$ cat config.mk
export PLATFORM = ihp-sg13g2
export DESIGN_NAME = decouple_controller_flat
export DESIGN_NICKNAME = d
export VERILOG_FILES = /design/src/rtl/decouple_controller_if.sv /design/src/rtl/decouple_controller.sv /design/src/flat_wrapper.sv
export SDC_FILE = /design/constraint.sdc
export NUM_CORES = 1
export LEC_CHECK = 0
export BUFFER_PORTS_ARGS = -buffer_cell sg13g2_buf_2
export CORE_MARGIN = 25
export CORE_UTILIZATION = 37
export DETAILED_ROUTE_END_ITERATION = 8
export PLACE_DENSITY = 0.61
export SETUP_SLACK_MARGIN = 0.1
export SLEW_MARGIN = 15
export SYNTH_ARGS = -nofsm -noshare
export SYNTH_HDL_FRONTEND = slang
export SYNTH_SLANG_ARGS = --single-unit
$ cat constraint.sdc
create_clock -name clk -period 3.5 [get_ports clk]
set_input_delay 0.35 -clock clk [delete_from_list [all_inputs] [get_ports clk]]
set_output_delay 0.35 -clock clk [all_outputs]
set_load 0.1 [all_outputs]
$ cat src/rtl/decouple_controller_if.sv
// -----------------------------------------------------------------------------
// decouple_controller_if
//
// Purpose:
//   Bundles the request, transaction-tracking, status and error signals that
//   pass between the host side (register block, partition transaction monitor
//   and decouple_pipeline) and decouple_controller.
//
// Modports:
//   master - host side. Drives req_decouple, txn_start, txn_done,
//            decouple_status and clear_err. Observes every controller output.
//   slave  - decouple_controller. Consumes the host-side signals and drives
//            decouple_control, decoupled, coupled, outstanding, timeout_err
//            and count_err.
//
// Parameter:
//   OUTSTANDING_W - width of the outstanding-transaction count. It must match
//                   the controller instance that is attached.
// -----------------------------------------------------------------------------
interface decouple_controller_if #(
  parameter int OUTSTANDING_W = 8
);

  logic                     req_decouple;
  logic                     txn_start;
  logic                     txn_done;
  logic                     decouple_status;
  logic                     clear_err;

  logic                     decouple_control;
  logic                     decoupled;
  logic                     coupled;
  logic [OUTSTANDING_W-1:0] outstanding;
  logic                     timeout_err;
  logic                     count_err;

  modport master (
    output req_decouple,
    output txn_start,
    output txn_done,
    output decouple_status,
    output clear_err,
    input  decouple_control,
    input  decoupled,
    input  coupled,
    input  outstanding,
    input  timeout_err,
    input  count_err
  );

  modport slave (
    input  req_decouple,
    input  txn_start,
    input  txn_done,
    input  decouple_status,
    input  clear_err,
    output decouple_control,
    output decoupled,
    output coupled,
    output outstanding,
    output timeout_err,
    output count_err
  );

endinterface

$ cat src/rtl/decouple_controller.sv
// -----------------------------------------------------------------------------
// decouple_controller
//
// Purpose:
//   Sequences the decouple/recouple handshake for a reconfigurable partition.
//   The host gives a level request. The controller drives decouple_control
//   into decouple_pipeline and then waits for the pipelined copy to return on
//   decouple_status. When decoupling, it also waits for in-flight partition
//   transactions to drain. That drain wait is bounded by DRAIN_TIMEOUT.
//
// Ports:
//   clk    - clock. All logic is updated on the rising edge.
//   reset  - asynchronous, active-high reset.
//   bus    - decouple_controller_if.slave:
//              req_decouple     in   1 = decouple partition, 0 = couple
//              txn_start        in   pulse per transaction issued
//              txn_done         in   pulse per transaction completed
//              decouple_status  in   pipelined copy of decouple_control
//              clear_err        in   clears both sticky error flags
//              decouple_control out  registered decouple command
//              decoupled        out  high only in DECOUPLED
//              coupled          out  high only in COUPLED
//              outstanding      out  in-flight transaction count
//              timeout_err      out  sticky: drain timeout forced decouple
//              count_err        out  sticky: counter over/underflow attempted
//
// Parameters:
//   DRAIN_TIMEOUT - cycles allowed in WAIT_DEC before completion is forced.
//                   Must be >= 1.
//   OUTSTANDING_W - width of the outstanding-transaction counter.
// -----------------------------------------------------------------------------
module decouple_controller #(
  parameter int DRAIN_TIMEOUT = 1024,
  parameter int OUTSTANDING_W = 8
) (
  input  logic                   clk,
  input  logic                   reset,
  decouple_controller_if.slave   bus
);

  localparam int TIMER_W = $clog2(DRAIN_TIMEOUT + 1);
  localparam logic [TIMER_W-1:0]       TIMER_MAX  = TIMER_W'(DRAIN_TIMEOUT);
  localparam logic [TIMER_W-1:0]       TIMER_LAST = TIMER_W'(DRAIN_TIMEOUT - 1);
  localparam logic [OUTSTANDING_W-1:0] CNT_MAX    = '1;
  localparam logic [OUTSTANDING_W-1:0] CNT_ONE    = OUTSTANDING_W'(1);
  localparam logic [TIMER_W-1:0]       TIMER_ONE  = TIMER_W'(1);

  typedef enum logic [1:0] {
    ST_COUPLED   = 2'd0,
    ST_WAIT_DEC  = 2'd1,
    ST_DECOUPLED = 2'd2,
    ST_WAIT_COUP = 2'd3
  } state_t;

  state_t                   state_q,       state_d;
  logic                     ctrl_q,        ctrl_d;
  logic                     decoupled_q,   decoupled_d;
  logic                     coupled_q,     coupled_d;
  logic [OUTSTANDING_W-1:0] outstanding_q, outstanding_d;
  logic [TIMER_W-1:0]       timer_q,       timer_d;
  logic                     timeout_err_q, timeout_err_d;
  logic                     count_err_q,   count_err_d;

  logic force_clear;
  logic timeout_set;
  logic count_set;

  // State transitions and the drain timer.
  // The timeout comparison uses >= rather than ==. The timer saturates, so if
  // decouple_status is still low when the drain window ends, the timeout
  // stays armed and fires as soon as the status returns. It does not
  // deadlock.
  always_comb begin
    state_d     = state_q;
    timer_d     = timer_q;
    force_clear = 1'b0;
    timeout_set = 1'b0;

    case (state_q)
      ST_COUPLED: begin
        if (bus.req_decouple) begin
          state_d = ST_WAIT_DEC;
          timer_d = '0;
        end
      end

      ST_WAIT_DEC: begin
        if (timer_q != TIMER_MAX) begin
          timer_d = timer_q + TIMER_ONE;
        end
        if (bus.decouple_status && (outstanding_q == '0)) begin
          state_d = ST_DECOUPLED;
        end else if (bus.decouple_status && (timer_q >= TIMER_LAST)) begin
          state_d     = ST_DECOUPLED;
          timeout_set = 1'b1;
          force_clear = 1'b1;
        end
      end

      ST_DECOUPLED: begin
        if (!bus.req_decouple) begin
          state_d = ST_WAIT_COUP;
        end
      end

      ST_WAIT_COUP: begin
        if (!bus.decouple_status) begin
          state_d = ST_COUPLED;
        end
      end

      default: begin
        state_d = ST_DECOUPLED;
      end
    endcase
  end

  // The outputs are derived from the next state, so they are registered and
  // change together with the state itself. The command is high whenever the
  // controller is heading towards, or sitting in, the decoupled condition.
  always_comb begin
    ctrl_d      = (state_d == ST_WAIT_DEC) || (state_d == ST_DECOUPLED);
    decoupled_d = (state_d == ST_DECOUPLED);
    coupled_d   = (state_d == ST_COUPLED);
  end

  // Outstanding-transaction counter. A forced clear on timeout overrides that
  // cycle's start/done pulses. Overflow and underflow hold the count and flag
  // the error.
  always_comb begin
    outstanding_d = outstanding_q;
    count_set     = 1'b0;

    if (force_clear) begin
      outstanding_d = '0;
    end else if (bus.txn_start && !bus.txn_done) begin
      if (outstanding_q == CNT_MAX) begin
        count_set = 1'b1;
      end else begin
        outstanding_d = outstanding_q + CNT_ONE;
      end
    end else if (bus.txn_done && !bus.txn_start) begin
      if (outstanding_q == '0) begin
        count_set = 1'b1;
      end else begin
        outstanding_d = outstanding_q - CNT_ONE;
      end
    end
  end

  // Sticky error flags. A new error in the same cycle as clear_err is kept,
  // so that no event is lost.
  always_comb begin
    timeout_err_d = timeout_err_q;
    count_err_d   = count_err_q;

    if (timeout_set) begin
      timeout_err_d = 1'b1;
    end else if (bus.clear_err) begin
      timeout_err_d = 1'b0;
    end

    if (count_set) begin
      count_err_d = 1'b1;
    end else if (bus.clear_err) begin
      count_err_d = 1'b0;
    end
  end

  // Single state register. The reset value is DECOUPLED with the command
  // high, which matches the reset value of decouple_pipeline.
  always_ff @(posedge clk or posedge reset) begin
    if (reset) begin
      state_q       <= ST_DECOUPLED;
      ctrl_q        <= 1'b1;
      decoupled_q   <= 1'b1;
      coupled_q     <= 1'b0;
      outstanding_q <= '0;
      timer_q       <= '0;
      timeout_err_q <= 1'b0;
      count_err_q   <= 1'b0;
    end else begin
      state_q       <= state_d;
      ctrl_q        <= ctrl_d;
      decoupled_q   <= decoupled_d;
      coupled_q     <= coupled_d;
      outstanding_q <= outstanding_d;
      timer_q       <= timer_d;
      timeout_err_q <= timeout_err_d;
      count_err_q   <= count_err_d;
    end
  end

  assign bus.decouple_control = ctrl_q;
  assign bus.decoupled        = decoupled_q;
  assign bus.coupled          = coupled_q;
  assign bus.outstanding      = outstanding_q;
  assign bus.timeout_err      = timeout_err_q;
  assign bus.count_err        = count_err_q;

endmodule

$ cat src/flat_wrapper.sv
// flat-port wrapper written by rule: the top's interface ports become plain ports
module decouple_controller_flat 
#(
  parameter int DRAIN_TIMEOUT = 1024,
  parameter int OUTSTANDING_W = 8
)
  (clk, reset, bus_req_decouple, bus_txn_start, bus_txn_done, bus_decouple_status, bus_clear_err, bus_decouple_control, bus_decoupled, bus_coupled, bus_outstanding, bus_timeout_err, bus_count_err);
  decouple_controller_if #(.OUTSTANDING_W(OUTSTANDING_W)) bus_i ();
  input  logic clk;
  input  logic reset;
  input wire logic [$bits(bus_i.req_decouple)-1:0] bus_req_decouple;
  input wire logic [$bits(bus_i.txn_start)-1:0] bus_txn_start;
  input wire logic [$bits(bus_i.txn_done)-1:0] bus_txn_done;
  input wire logic [$bits(bus_i.decouple_status)-1:0] bus_decouple_status;
  input wire logic [$bits(bus_i.clear_err)-1:0] bus_clear_err;
  output wire logic [$bits(bus_i.decouple_control)-1:0] bus_decouple_control;
  output wire logic [$bits(bus_i.decoupled)-1:0] bus_decoupled;
  output wire logic [$bits(bus_i.coupled)-1:0] bus_coupled;
  output wire logic [$bits(bus_i.outstanding)-1:0] bus_outstanding;
  output wire logic [$bits(bus_i.timeout_err)-1:0] bus_timeout_err;
  output wire logic [$bits(bus_i.count_err)-1:0] bus_count_err;
  assign bus_i.req_decouple = bus_req_decouple;
  assign bus_i.txn_start = bus_txn_start;
  assign bus_i.txn_done = bus_txn_done;
  assign bus_i.decouple_status = bus_decouple_status;
  assign bus_i.clear_err = bus_clear_err;
  assign bus_decouple_control = bus_i.decouple_control;
  assign bus_decoupled = bus_i.decoupled;
  assign bus_coupled = bus_i.coupled;
  assign bus_outstanding = bus_i.outstanding;
  assign bus_timeout_err = bus_i.timeout_err;
  assign bus_count_err = bus_i.count_err;
  decouple_controller #(.DRAIN_TIMEOUT(DRAIN_TIMEOUT), .OUTSTANDING_W(OUTSTANDING_W)) u_core (.clk(clk), .reset(reset), .bus(bus_i));
endmodule
$ cat ihp-sg13g2_excerpts/config.mk
# Some lines of ihp-sg13g2/config.mk
# A value set with ?= is a default, which the design's own settings replace.
export DONT_USE_CELLS += \
sg13g2_lgcp_1 \
sg13g2_sighold \
sg13g2_slgcp_1 \
sg13g2_dfrbp_2
export IO_PLACER_V ?= Metal2
export IO_PLACER_H ?= Metal3
export MIN_ROUTING_LAYER    ?= Metal2
export MAX_ROUTING_LAYER    ?= Metal5
$ cat ihp-sg13g2_excerpts/tech.lef
# Some lines of ihp-sg13g2/lef/sg13g2_tech.lef
LAYER Metal2
  TYPE ROUTING ;
  DIRECTION VERTICAL ;
  PITCH 0.48 ;
  WIDTH 0.20 ;
END Metal2
LAYER Metal3
  TYPE ROUTING ;
  DIRECTION HORIZONTAL ;
  PITCH 0.42 ;
  WIDTH 0.20 ;
END Metal3
LAYER Metal4
  TYPE ROUTING ;
  DIRECTION VERTICAL ;
  PITCH 0.48 ;
  WIDTH 0.20 ;
END Metal4
LAYER Metal5
  TYPE ROUTING ;
  DIRECTION HORIZONTAL ;
  PITCH 0.42 ;
  WIDTH 0.20 ;
END Metal5
# Some lines of ihp-sg13g2/lef/sg13g2_stdcell.lef
SITE CoreSite
  CLASS CORE ;
  SIZE 0.48 BY 3.78 ;
END CoreSite
$ cat ihp-sg13g2_excerpts/setRC.tcl
# Some lines of ihp-sg13g2/setRC.tcl
# kohm/um and pF/um, for estimates until the routed wires are extracted.
set_layer_rc -layer Metal2 -resistance 2.53519E-03 -capacitance 1.69121E-04
set_layer_rc -layer Metal3 -resistance 1.54329E-03 -capacitance 1.82832E-04
set_layer_rc -layer Metal4 -resistance 6.31424E-04 -capacitance 1.66454E-04
set_layer_rc -layer Metal5 -resistance 6.84051E-04 -capacitance 8.57431E-05
set_wire_rc -signal -resistance 2.07259E-03 -capacitance 1.73072E-04
set_wire_rc -clock -resistance 2.48603E-03 -capacitance 1.44812E-04
$ cat ihp-sg13g2_excerpts/cells.lib
/* Excerpt of the cell library that the flow read, with its values unchanged. It holds, for a
   selection of cell families, the type with the most total area after synthesis of the first run.
   Some cells of the worst setup path after layout of the first run are included. Delay tables are
   given for some arcs of that path, cut to the rows and columns near its slews and loads. Of an
   arc's conditions, only those that set its delay on the path are kept. Everything else is left
   out. */
/* ihp-sg13g2/lib/sg13g2_stdcell_typ_1p20V_25C.lib */
library (sg13g2_stdcell_typ_1p20V_25C) {
  delay_model : table_lookup;
  capacitive_load_unit (1,pf);
  leakage_power_unit : "1pW";
  time_unit : "1ns";
  voltage_unit : "1V";
  nom_temperature : 25;
  nom_voltage : 1.2;
  operating_conditions (sg13g2_stdcell_typ_1p20V_25C) {
    process : 1;
    temperature : 25;
    voltage : 1.2;
  }
  lu_table_template (TIMING_DELAY_7x7ds1) {
    variable_1 : input_net_transition;
    variable_2 : total_output_net_capacitance;
  }
  cell (sg13g2_a21o_1) {
    area : 12.7008;
    cell_leakage_power : 158.296;
    pin (X) {
      direction : "output";
      function : "((A1*A2)+B1)";
      timing () {
        related_pin : "A2";
        timing_sense : positive_unate;
        timing_type : combinational;
        when : "!B1";
        cell_fall (TIMING_DELAY_7x7ds1) {
          index_1 ("0.0186, 0.0966");
          index_2 ("0.001, 0.0234");
          values ( \
            "0.100553, 0.165033", \
            "0.131804, 0.196942" \
          );
        }
      }
    }
    pin (A1) {
      direction : "input";
      capacitance : 0.00271758;
      rise_capacitance : 0.00270998;
      fall_capacitance : 0.00272519;
    }
    pin (A2) {
      direction : "input";
      capacitance : 0.00280734;
      rise_capacitance : 0.00285139;
      fall_capacitance : 0.00276328;
    }
    pin (B1) {
      direction : "input";
      capacitance : 0.00263163;
      rise_capacitance : 0.00269596;
      fall_capacitance : 0.00256731;
    }
  }
  cell (sg13g2_buf_1) {
    area : 7.2576;
    pin (X) {
      direction : "output";
      function : "A";
      timing () {
        related_pin : "A";
        timing_sense : positive_unate;
        timing_type : combinational;
        cell_rise (TIMING_DELAY_7x7ds1) {
          index_1 ("0.0186, 0.0966, 0.174");
          index_2 ("0.001, 0.0234, 0.039");
          values ( \
            "0.0497009, 0.115315, 0.158891", \
            "0.0829743, 0.149228, 0.192875", \
            "0.103788, 0.170779, 0.214343" \
          );
        }
      }
    }
    pin (A) {
      direction : "input";
      capacitance : 0.00226339;
      rise_capacitance : 0.00229273;
      fall_capacitance : 0.00223405;
    }
  }
  cell (sg13g2_dfrbpq_1) {
    area : 48.9888;
    cell_leakage_power : 510.516;
    pin (Q) {
      direction : "output";
      function : "IQ";
    }
    pin (CLK) {
      direction : "input";
      capacitance : 0.00276968;
      rise_capacitance : 0.00296935;
      fall_capacitance : 0.00253673;
    }
    pin (D) {
      direction : "input";
      capacitance : 0.00141962;
      rise_capacitance : 0.00140953;
      fall_capacitance : 0.00142972;
    }
    pin (RESET_B) {
      direction : "input";
      capacitance : 0.00508666;
      rise_capacitance : 0.00509659;
      fall_capacitance : 0.00507838;
    }
    ff (IQ,IQN) {
      clear : "RESET_B'";
      clocked_on : "CLK";
      next_state : "D";
    }
  }
  cell (sg13g2_nand2_1) {
    area : 7.2576;
    cell_leakage_power : 81.2456;
    pin (Y) {
      direction : "output";
      function : "!(A*B)";
    }
    pin (A) {
      direction : "input";
      capacitance : 0.00288593;
      rise_capacitance : 0.00292764;
      fall_capacitance : 0.00284422;
    }
    pin (B) {
      direction : "input";
      capacitance : 0.00297812;
      rise_capacitance : 0.00309603;
      fall_capacitance : 0.0028602;
    }
  }
  cell (sg13g2_nand4_1) {
    area : 10.8864;
    pin (Y) {
      direction : "output";
      function : "!(A*B*C*D)";
      timing () {
        related_pin : "B";
        timing_sense : negative_unate;
        timing_type : combinational;
        cell_fall (TIMING_DELAY_7x7ds1) {
          index_1 ("0.0186, 0.0966, 0.174");
          index_2 ("0.001, 0.0234, 0.039");
          values ( \
            "0.0712232, 0.249198, 0.371532", \
            "0.0971045, 0.281225, 0.404159", \
            "0.115536, 0.311595, 0.435433" \
          );
        }
      }
    }
    pin (A) {
      direction : "input";
      capacitance : 0.00287103;
      rise_capacitance : 0.00290247;
      fall_capacitance : 0.00283958;
    }
    pin (B) {
      direction : "input";
      capacitance : 0.00301034;
      rise_capacitance : 0.00310698;
      fall_capacitance : 0.00291369;
    }
    pin (C) {
      direction : "input";
      capacitance : 0.00302907;
      rise_capacitance : 0.00313842;
      fall_capacitance : 0.00291972;
    }
    pin (D) {
      direction : "input";
      capacitance : 0.00299934;
      rise_capacitance : 0.00312127;
      fall_capacitance : 0.00287742;
    }
  }
  cell (sg13g2_nor2_1) {
    area : 7.2576;
    cell_leakage_power : 82.9235;
    pin (Y) {
      direction : "output";
      function : "!(A+B)";
    }
    pin (A) {
      direction : "input";
      capacitance : 0.00304068;
      rise_capacitance : 0.00301218;
      fall_capacitance : 0.00306918;
    }
    pin (B) {
      direction : "input";
      capacitance : 0.00291906;
      rise_capacitance : 0.00299277;
      fall_capacitance : 0.00284534;
    }
  }
  cell (sg13g2_nor4_2) {
    area : 21.7728;
    pin (Y) {
      direction : "output";
      function : "!(A+B+C+D)";
      timing () {
        related_pin : "B";
        timing_sense : negative_unate;
        timing_type : combinational;
        cell_rise (TIMING_DELAY_7x7ds1) {
          index_1 ("0.0966, 0.174, 0.3294, 0.6408");
          index_2 ("0.001, 0.0468, 0.078");
          values ( \
            "0.131772, 0.407908, 0.592791", \
            "0.148284, 0.429142, 0.614416", \
            "0.171035, 0.469407, 0.655678", \
            "0.198486, 0.541047, 0.735455" \
          );
        }
      }
    }
    pin (A) {
      direction : "input";
      capacitance : 0.00575888;
      rise_capacitance : 0.00569235;
      fall_capacitance : 0.0058254;
    }
    pin (B) {
      direction : "input";
      capacitance : 0.00571716;
      rise_capacitance : 0.00569981;
      fall_capacitance : 0.0057345;
    }
    pin (C) {
      direction : "input";
      capacitance : 0.00567206;
      rise_capacitance : 0.00570015;
      fall_capacitance : 0.00564397;
    }
    pin (D) {
      direction : "input";
      capacitance : 0.00553397;
      rise_capacitance : 0.00571868;
      fall_capacitance : 0.00534926;
    }
  }
  cell (sg13g2_o21ai_1) {
    area : 9.072;
    cell_leakage_power : 126.64;
    pin (Y) {
      direction : "output";
      function : "!((A1+A2)*B1)";
      timing () {
        related_pin : "A1";
        timing_sense : negative_unate;
        timing_type : combinational;
        cell_fall (TIMING_DELAY_7x7ds1) {
          index_1 ("0.0966, 0.174, 0.3294");
          index_2 ("0.001, 0.0234");
          values ( \
            "0.0732122, 0.176555", \
            "0.089886, 0.206298", \
            "0.11147, 0.254549" \
          );
        }
      }
    }
    pin (A1) {
      direction : "input";
      capacitance : 0.00337155;
      rise_capacitance : 0.00346418;
      fall_capacitance : 0.00327892;
    }
    pin (A2) {
      direction : "input";
      capacitance : 0.0033406;
      rise_capacitance : 0.00352754;
      fall_capacitance : 0.00315366;
    }
    pin (B1) {
      direction : "input";
      capacitance : 0.00320963;
      rise_capacitance : 0.00329962;
      fall_capacitance : 0.00311964;
    }
  }
}
# Cells and area after synthesis of the first run, for the excerpt's cell types
[synth_cells_by_type]
columns = ["lib_cell", "count", "area_um2"]
rows = [
  ["dfrbpq_1", 26, 1273.7],
  ["o21ai_1", 18, 163.3],
  ["nor2_1", 19, 137.9],
  ["nand2_1", 15, 108.9],
  ["a21o_1", 7, 88.9],
  ["nand4_1", 6, 65.3],
  ["nor4_2", 3, 65.3],
  ["buf_1", 2, 14.5],
  ["other types (20)", 80, 856.2],
  ["all cells", 176, 2774.1],
]

# Worst setup path after layout of the first run, arc by arc
# Loads are pin plus wire capacitance. Wire resistance can move a delay away from a plain table lookup.
[layout_launch]
kind = "register -> register"
launch_clock_arrival_ns = 0.1929
[layout_arcs]
columns = ["lib_cell", "arc", "edges", "input_wire_delay_ns", "input_slew_ns", "output_load_pF", "cell_delay_ns", "out_arrival_ns"]
rows = [
  ["dfrbpq_1", "CLK -> Q", "rise -> rise", 0.0000, 0.0482, 0.0251, 0.2405, 0.4334],
  ["nand4_1", "B -> Y", "rise -> fall", 0.0004, 0.1078, 0.0186, 0.2456, 0.6794],
  ["nor4_2", "B -> Y", "fall -> rise", 0.0002, 0.2361, 0.0085, 0.2045, 0.8841],
  ["o21ai_1", "A2 -> Y", "rise -> fall", 0.0001, 0.1442, 0.0237, 0.1876, 1.0718],
  ["nand3_1", "B -> Y", "fall -> rise", 0.0005, 0.1532, 0.0243, 0.1646, 1.2370],
  ["buf_1", "A -> X", "rise -> rise", 0.0003, 0.1300, 0.0363, 0.1944, 1.4317],
  ["o21ai_1", "A1 -> Y", "rise -> fall", 0.0005, 0.1538, 0.0044, 0.1028, 1.5350],
  ["a21o_1", "A2 -> X", "fall -> fall", 0.0000, 0.0824, 0.0030, 0.1319, 1.6670],
]
[layout_capture]
t_arrival_ns = 1.6670
t_required_ns = 3.5799
setup_slack_ns = 1.9129

==> results of run 1 <==
==> metal layers <==
metal | vias up | global-route usage (%)
Metal5 | - | 0
Metal3 | 12 | 5.21
Metal1 | 686 | -
Metal2 | 535 | 8.78
Metal4 | 0 | 0
==> cell usage after synthesis <==
cell	count
nor2b_1	5
nor3_1	6
or2_1	1
and3_1	1
dfrbpq_1	26
a22oi_1	4
buf_4	3
buf_16	1
mux2_1	3
a21oi_1	7
or3_2	1
a21o_1	7
xor2_1	4
nor4_2	3
mux2_2	1
nor2_1	19
o21ai_1	18
nor4_1	4
inv_1	10
nand4_1	6
a221oi_1	1
xnor2_1	4
buf_1	2
nand2_1	15
and2_1	8
nand3_1	9
nand2b_1	6
or3_1	1
==> path summary, 6_finish.rpt <==
kind | endpoint | slack [ns] | depth (start not counted)
max | u_core.bus.outstanding[4] | 1.91 | 7
min | u_core.bus.timeout_err | 0.29 | 2
max reg2reg | u_core.bus.outstanding[4] | 1.91 | 7
min reg2reg | u_core.bus.timeout_err | 0.30 | 2
max in group asynchronous | u_core.bus.outstanding[1] | 2.80 | 3
min in group asynchronous | u_core.bus.decoupled | 0.41 | 2
==> power by group through the flow <==
stage	combinational (mW)	clock, mW	sequential (mW)
3_5_place_dp	0.465	0	0.602
2_1_floorplan	0.264	0	0.733
3_3_place_gp	0.467	0	0.601
6_report	0.463	0.117	0.596
4_1_cts	0.467	0.121	0.596
5_1_grt	0.503	0.130	0.607
==> final cells by class <==
type                       count  area, µm²  share of cell area (%)
clock inverter                 2       10.9                   0.365
multi-input combinational    134       1340                    45.0
inverter                      10       54.4                    1.82
sequential                    26       1270                    42.7
clock buffer                   5       72.6                    2.43
timing repair buffer          27        230                    7.72
==> stage by stage <==
step,std cells,setup WS (ns),total power [mW]
finish,204,1.91,1.18
global route,204,1.72,1.24
CTS,204,1.91,1.18
detailed placement,197,1.92,1.07
global placement,197,1.95,1.07
floorplan,176,1.87,0.998
==> cell usage in the layout (no fill, tap or decap), types with 4 or more instances in the layout <==
cell type and instances:
nor2_1 19, nand4_1 6, nand3_1 9, nand2b_1 6, dfrbpq_1 26, o21ai_1 18, buf_2 19, buf_1 8
nor2b_1 5, nor3_1 6, and2_1 8, a22oi_1 4, nand2_1 15, xnor2_1 4, buf_4 5, xor2_1 4
a21oi_1 7, inv_1 12, nor4_1 4, a21o_1 7
==> registers in the layout, summed over array words and instances (netlist names) <==
signal                       flops
u_core.bus.count_err             1
u_core.bus.decoupled             1
u_core.state_q                   2
u_core.bus.decouple_control      1
u_core.bus.outstanding           8
u_core.bus.coupled               1
u_core.bus.timeout_err           1
u_core.timer_q                  11
==> worst max-delay path: stages, from the launching register on <==
cell and delay [ns]:
dfrbpq_1 0.24, nand4_1 0.25, nor4_2 0.20, o21ai_1 0.19, nand3_1 0.16, buf_1 0.19, o21ai_1 0.10, a21o_1 0.13
==> cells by family after synthesis <==
kind of cell / count (synthesis) / synth area share [%]
simple gates: 85 / 28.1
compound gates: 37 / 13.5
flops: 26 / 45.9
buf+inv: 16 / 5.69
xor+xnor: 8 / 4.19
mux: 4 / 2.68
==> flow_metrics.tcl, run 1 <==
set metrics [dict create \
    drt_wl_total_mm 4.34 \
    hold_buffers 0 \
    design_area_um2 2980 \
    cts.htree.levels 2 \
    place_area_um2 2900 \
    hold_violations 0 \
    die_w_um 137 \
    pwr-share-seq_pct 50.7 \
    drive_above_1_share_pct 14.2 \
    wl_per_cell_um 21.3 \
    syn_nets 183 \
    grt_pass1_vias 1229 \
    ys_warn_count 1 \
    nFillCells 460 \
    via_per_inst 6.04 \
    syn_inst 176 \
    fin_crit_ns 1.59 \
    rows 22 \
    timing.max_cap.violations 0 \
    cp-end-kind "flop" \
    grt_util_all_layers_pct 3.39 \
    worstPathRequired_ns 3.58 \
    ctsResizeCount 0 \
    p_int_mw 0.728 \
    final_core_util_pct 41.8 \
    pwr-share-clk_pct 10.0 \
    clock_skew_ns 0.00379 \
    ys_ff_latch 26 \
    cts-root-buf "buf_4" \
    grt_max_degree 9 \
    grt_pass1_wl_mm 7.15 \
    p_per_area_nw_per_um2 394 \
    io_buffer_count 19 \
    rsz0062_at_grt "false" \
    clockBufferDepth 2 \
    ys_seq_area_share_pct 45.9 \
    status "complete, no violations" \
    postCtsSetupRepairBufs 0 \
    max_slew_margin_pct 87.2 \
    critPathLaunchType "flop" \
    initial_core_util_pct 38.8 \
    yosysUniqueCellTypes 28 \
    switching_share_pct 38.0 \
    hold_class "primary input to flop" \
    period_share_pct 45.3 \
    p_leak_nw 269 \
    synth_top_area_cell "dfrbpq_1" \
    worstSetupPathType "flop to flop" \
    fin_nets 211 \
    areaGrowthSynthToFinish_pct 7.59 \
    cts-buffers-inserted 5 \
    pin_count 20 \
    slew_violations 0 \
    drc 0 \
    syn_avg_cell_area_um2 15.8 \
    ant_nets 0 \
    fp.dieH_um 137 \
    drt_pass1_iterations 4 \
    globalRoute.totalOverflow 0 \
    cts.sinks 26 \
    tightest_slew_ns 0.320 \
    metal4_length_um 36 \
    tns_ns 0 \
    hpwlAfterDp_mm 3.41 \
    route.metal3.wl_mm 1.83 \
    worst-endpoint-arrival_ns 1.67 \
    worstPathMaxFanout 8 \
    drv_fanout 0 \
    fin_hold_ws_ns 0.292 \
    synth_top_area_share_pct 45.9 \
    fmax_ghz 0.630 \
    vias 1233 \
    peakVddDrop_v 0.00188 \
    drtIter0Drc 66 \
    hold_path_startpoint "bus_clear_err" \
    coreArea_um2 7150 \
    highest_layer "Metal4" \
    clk_pin_slew_ns 0.05 \
    syn_area_um2 2770 \
    metal2_length_mm 2.48 \
    combPwrFrac_pct 39.3 \
    antenna_found_initial 0 \
    timing.rr.start "u_core.timer_q[1]" \
    gp_congestion 0.467 \
    n_antenna_cell 0 \
    die_area_um2 18700 \
    nWellTaps 0 \
    insertion_delay_ns 0.19 \
    setup-violations-final 0 \
    switchingPower_mw 0.447 \
    ys_top_cells_by_area "dfrbpq_1 46%, o21ai_1 5.9%, nor2_1 5.0%, nand2_1 3.9%, a21o_1 3.2%" \
    crit_start "u_core.timer_q[1]" \
    cts_tree "built" \
]
No activity file was read; power rests on OpenSTA's default activity.
==> run 2, diff against run 1 <==
ABC_AREA = 1   (was default)
PLACE_DENSITY = 0.63   (was 0.61)
clock period = 1.4 ns   (was 3.5 ns; I/O delays follow)
==> run 2 against run 1 <==
  * Global-route usage increased by 0.53 points
  * First-iteration DRC count decreased by 18%
  * Sequential power increased to 2.5 times the previous value
  * Critical path type unchanged
  * Highest routed layer unchanged
==> flow_metrics.tcl, run 2 <==
set metrics [dict create \
    synth_ff_type "dfrbpq_1" \
    wl_per_cell_um 19.9 \
    instances_no_fill 275 \
    drtIter0Drc 54 \
    dp_cells 263 \
    place_area_um2 3220 \
    fmax_ghz 0.778 \
    ys_seq_area_share_pct 43.7 \
    worstPathMaxFanout 4 \
    die_area_um2 19300 \
    drv_fanout 0 \
    drive_above_1_share_pct 18.2 \
    worstSetupPathType "flop to flop" \
    syn_area_um2 2920 \
    cts-buffers-inserted 5 \
    tightest_slew_ns 0.220 \
    insertion_delay_ns 0.20 \
    largest_reg_flops 11 \
    areaGrowthSynthToFinish_pct 16.0 \
    fin_hold_ws_ns 0.0850 \
    pin_count 20 \
    fp.dieH_um 139 \
    initial_core_util_pct 38.0 \
    timing.max_cap.violations 0 \
    dp_slack_ns 0.0902 \
    hold_violations 0 \
    synth_mux_area_share_pct 0 \
    p_per_area_nw_per_um2 981 \
    crit_path_cell_trace "nand3_1 -> nor3_2 -> nand4_1 -> nand2_1 -> nand3_1 -> nand2b_2 -> nand2_2 -> buf_2 -> inv_1 -> nand2_1 -> nand2_1" \
    clk_pin_slew_ns 0.05 \
    final_cell_mix "54 x nand2_1, 40 x inv_1, 23 x o21ai_1" \
    hpwlAfterDp_mm 4.37 \
    regMostFlops "u_core.timer_q" \
    slew_violations 0 \
    grt_pass1_wl_mm 8.63 \
    via_per_inst 5.28 \
    yosys-top-cells-count "54 x nand2_1, 40 x inv_1, 26 x dfrbpq_1" \
    ys_ff_latch 26 \
    antenna_found_initial 0 \
    critPathLaunchType "flop" \
    drt_pass1_iterations 4 \
    syn_avg_cell_area_um2 12.9 \
    ys_warn_count 1 \
    yosysUniqueCellTypes 26 \
    syn_nets 234 \
    layout_commonest_cell "nand2_1" \
    cts-root-buf "buf_4" \
    setup_ws_ns 0.115 \
    io_buffer_count 19 \
    drc 0 \
    worstPathRequired_ns 1.49 \
    clockBufferDepth 2 \
    final_core_util_pct 44.1 \
    vias 1451 \
    cp-end-kind "flop" \
    cts_tree "built" \
    max_slew_margin_pct 91.2 \
    crit_top_cell "nand2_1" \
    cts.htree.levels 2 \
    synth_comb_area_leader "simple AND/OR/NAND/NOR gates" \
    setup-violations-final 0 \
    period_share_pct 91.8 \
    cts.sinks 26 \
    rows 23 \
    synth_top_area_share_pct 43.7 \
    hold_class "primary input to flop" \
    synth_compound_area_share_pct 11.5 \
    grt_pass1_vias 1421 \
    gp_congestion 0.472 \
    clock_skew_ns 0.00425 \
    n_antenna_cell 0 \
    synth_xor_area_share_pct 3.48 \
    ys_top_cells_by_area "dfrbpq_1 44%, nand2_1 13%, inv_1 7.5%, o21ai_1 7.2%, nor2_1 4.5%" \
    grt_max_degree 9 \
    fin_crit_ns 1.28 \
    globalRoute.totalOverflow 0 \
    grt_util_all_layers_pct 3.92 \
    peakVddDrop_v 0.00891 \
    cpPeakStageDelay_ns 0.20 \
    synth_simple_gate_area_share_pct 32.3 \
    drt_wl_total_mm 5.49 \
    syn_inst 227 \
    fin_nets 281 \
    coreArea_um2 7680 \
    rsz0062_at_grt "true" \
    synth_most_common_cell "nand2_1" \
    synth_top_area_cell "dfrbpq_1" \
    crit_slowest_cell "dfrbpq_1" \
    p_leak_nw 278 \
    tns_ns 0 \
    worst-endpoint-arrival_ns 1.37 \
    ant_nets 0 \
    status "complete, no violations" \
    nWellTaps 0 \
    die_w_um 139 \
    power_mw 3.32 \
    design_area_um2 3390 \
]
[run 2: changes by cell type in the layout (fill, tap and decap cells not counted), moves of 5 or more]
cell	change
a21o_1	-5
nand2_1	+39
dfrbpq_2	+10
nand3_1	+5
o21ai_1	+5
buf_1	+12
inv_1	+28
dfrbpq_1	-10
and2_1	-5
[run 2: cell type report]
type	instances	area, µm²
Fill cell	505	4290
Multi-Input combinational cell	157	1380
Sequential cell	26	1290
Timing Repair Buffer	43	390
Inverter	41	229
Clock buffer	6	79.8
Clock inverter	2	10.9
[run 2: worst max-delay path, delay by kind of cell (launching register included)]
family / cells / cell delay, ns
DFF: 1 / 0.20
buffers and inverters: 2 / 0.15
and+or+nand+nor: 9 / 0.81
[run 2: cells by family after synthesis]
logic type	Yosys count
DFF	26
AOI/OAI and AO/OA	36
xor gates and xnor gates	7
and+or+nand+nor	114
buffers and inverters	44
[run 2: path summary, 6_finish.rpt]
path                       slack, ns               from                   endpoint  cells after the start
min reg2reg                     0.30  u_core.timer_q[5]          u_core.timer_q[5]                      2
max in group asynchronous       0.81              reset         u_core.bus.coupled                      3
max                             0.12  u_core.timer_q[2]  u_core.bus.outstanding[7]                     11
min in group asynchronous       0.30              reset     u_core.bus.timeout_err                      2
max reg2reg                     0.12  u_core.timer_q[2]  u_core.bus.outstanding[7]                     11
min                             0.09      bus_clear_err     u_core.bus.timeout_err                      2
[run 2: power breakdown]
part | switching (mW) | internal, mW
registers | 0.149 | 1.37
logic | 1.05 | 0.446
clock network | 0.167 | 0.145
[run 2: layer usage]
metal	vias to the layer above	global-route usage, %	routed length, µm
Metal4	0	0	109
Metal3	26	5.61	1990
Metal2	588	10.7	3390
Metal1	837	-	-
Metal5	-	0	0
[run 2: what timing repair did]
item / 4_1_cts / 5_1_grt
pin swaps: 0 / 5
setup buffers: 0 / 4
hold buffers: 0 / 0
endpoints found under the setup margin: 2 / 10
gates resized for setup: 1 / 9
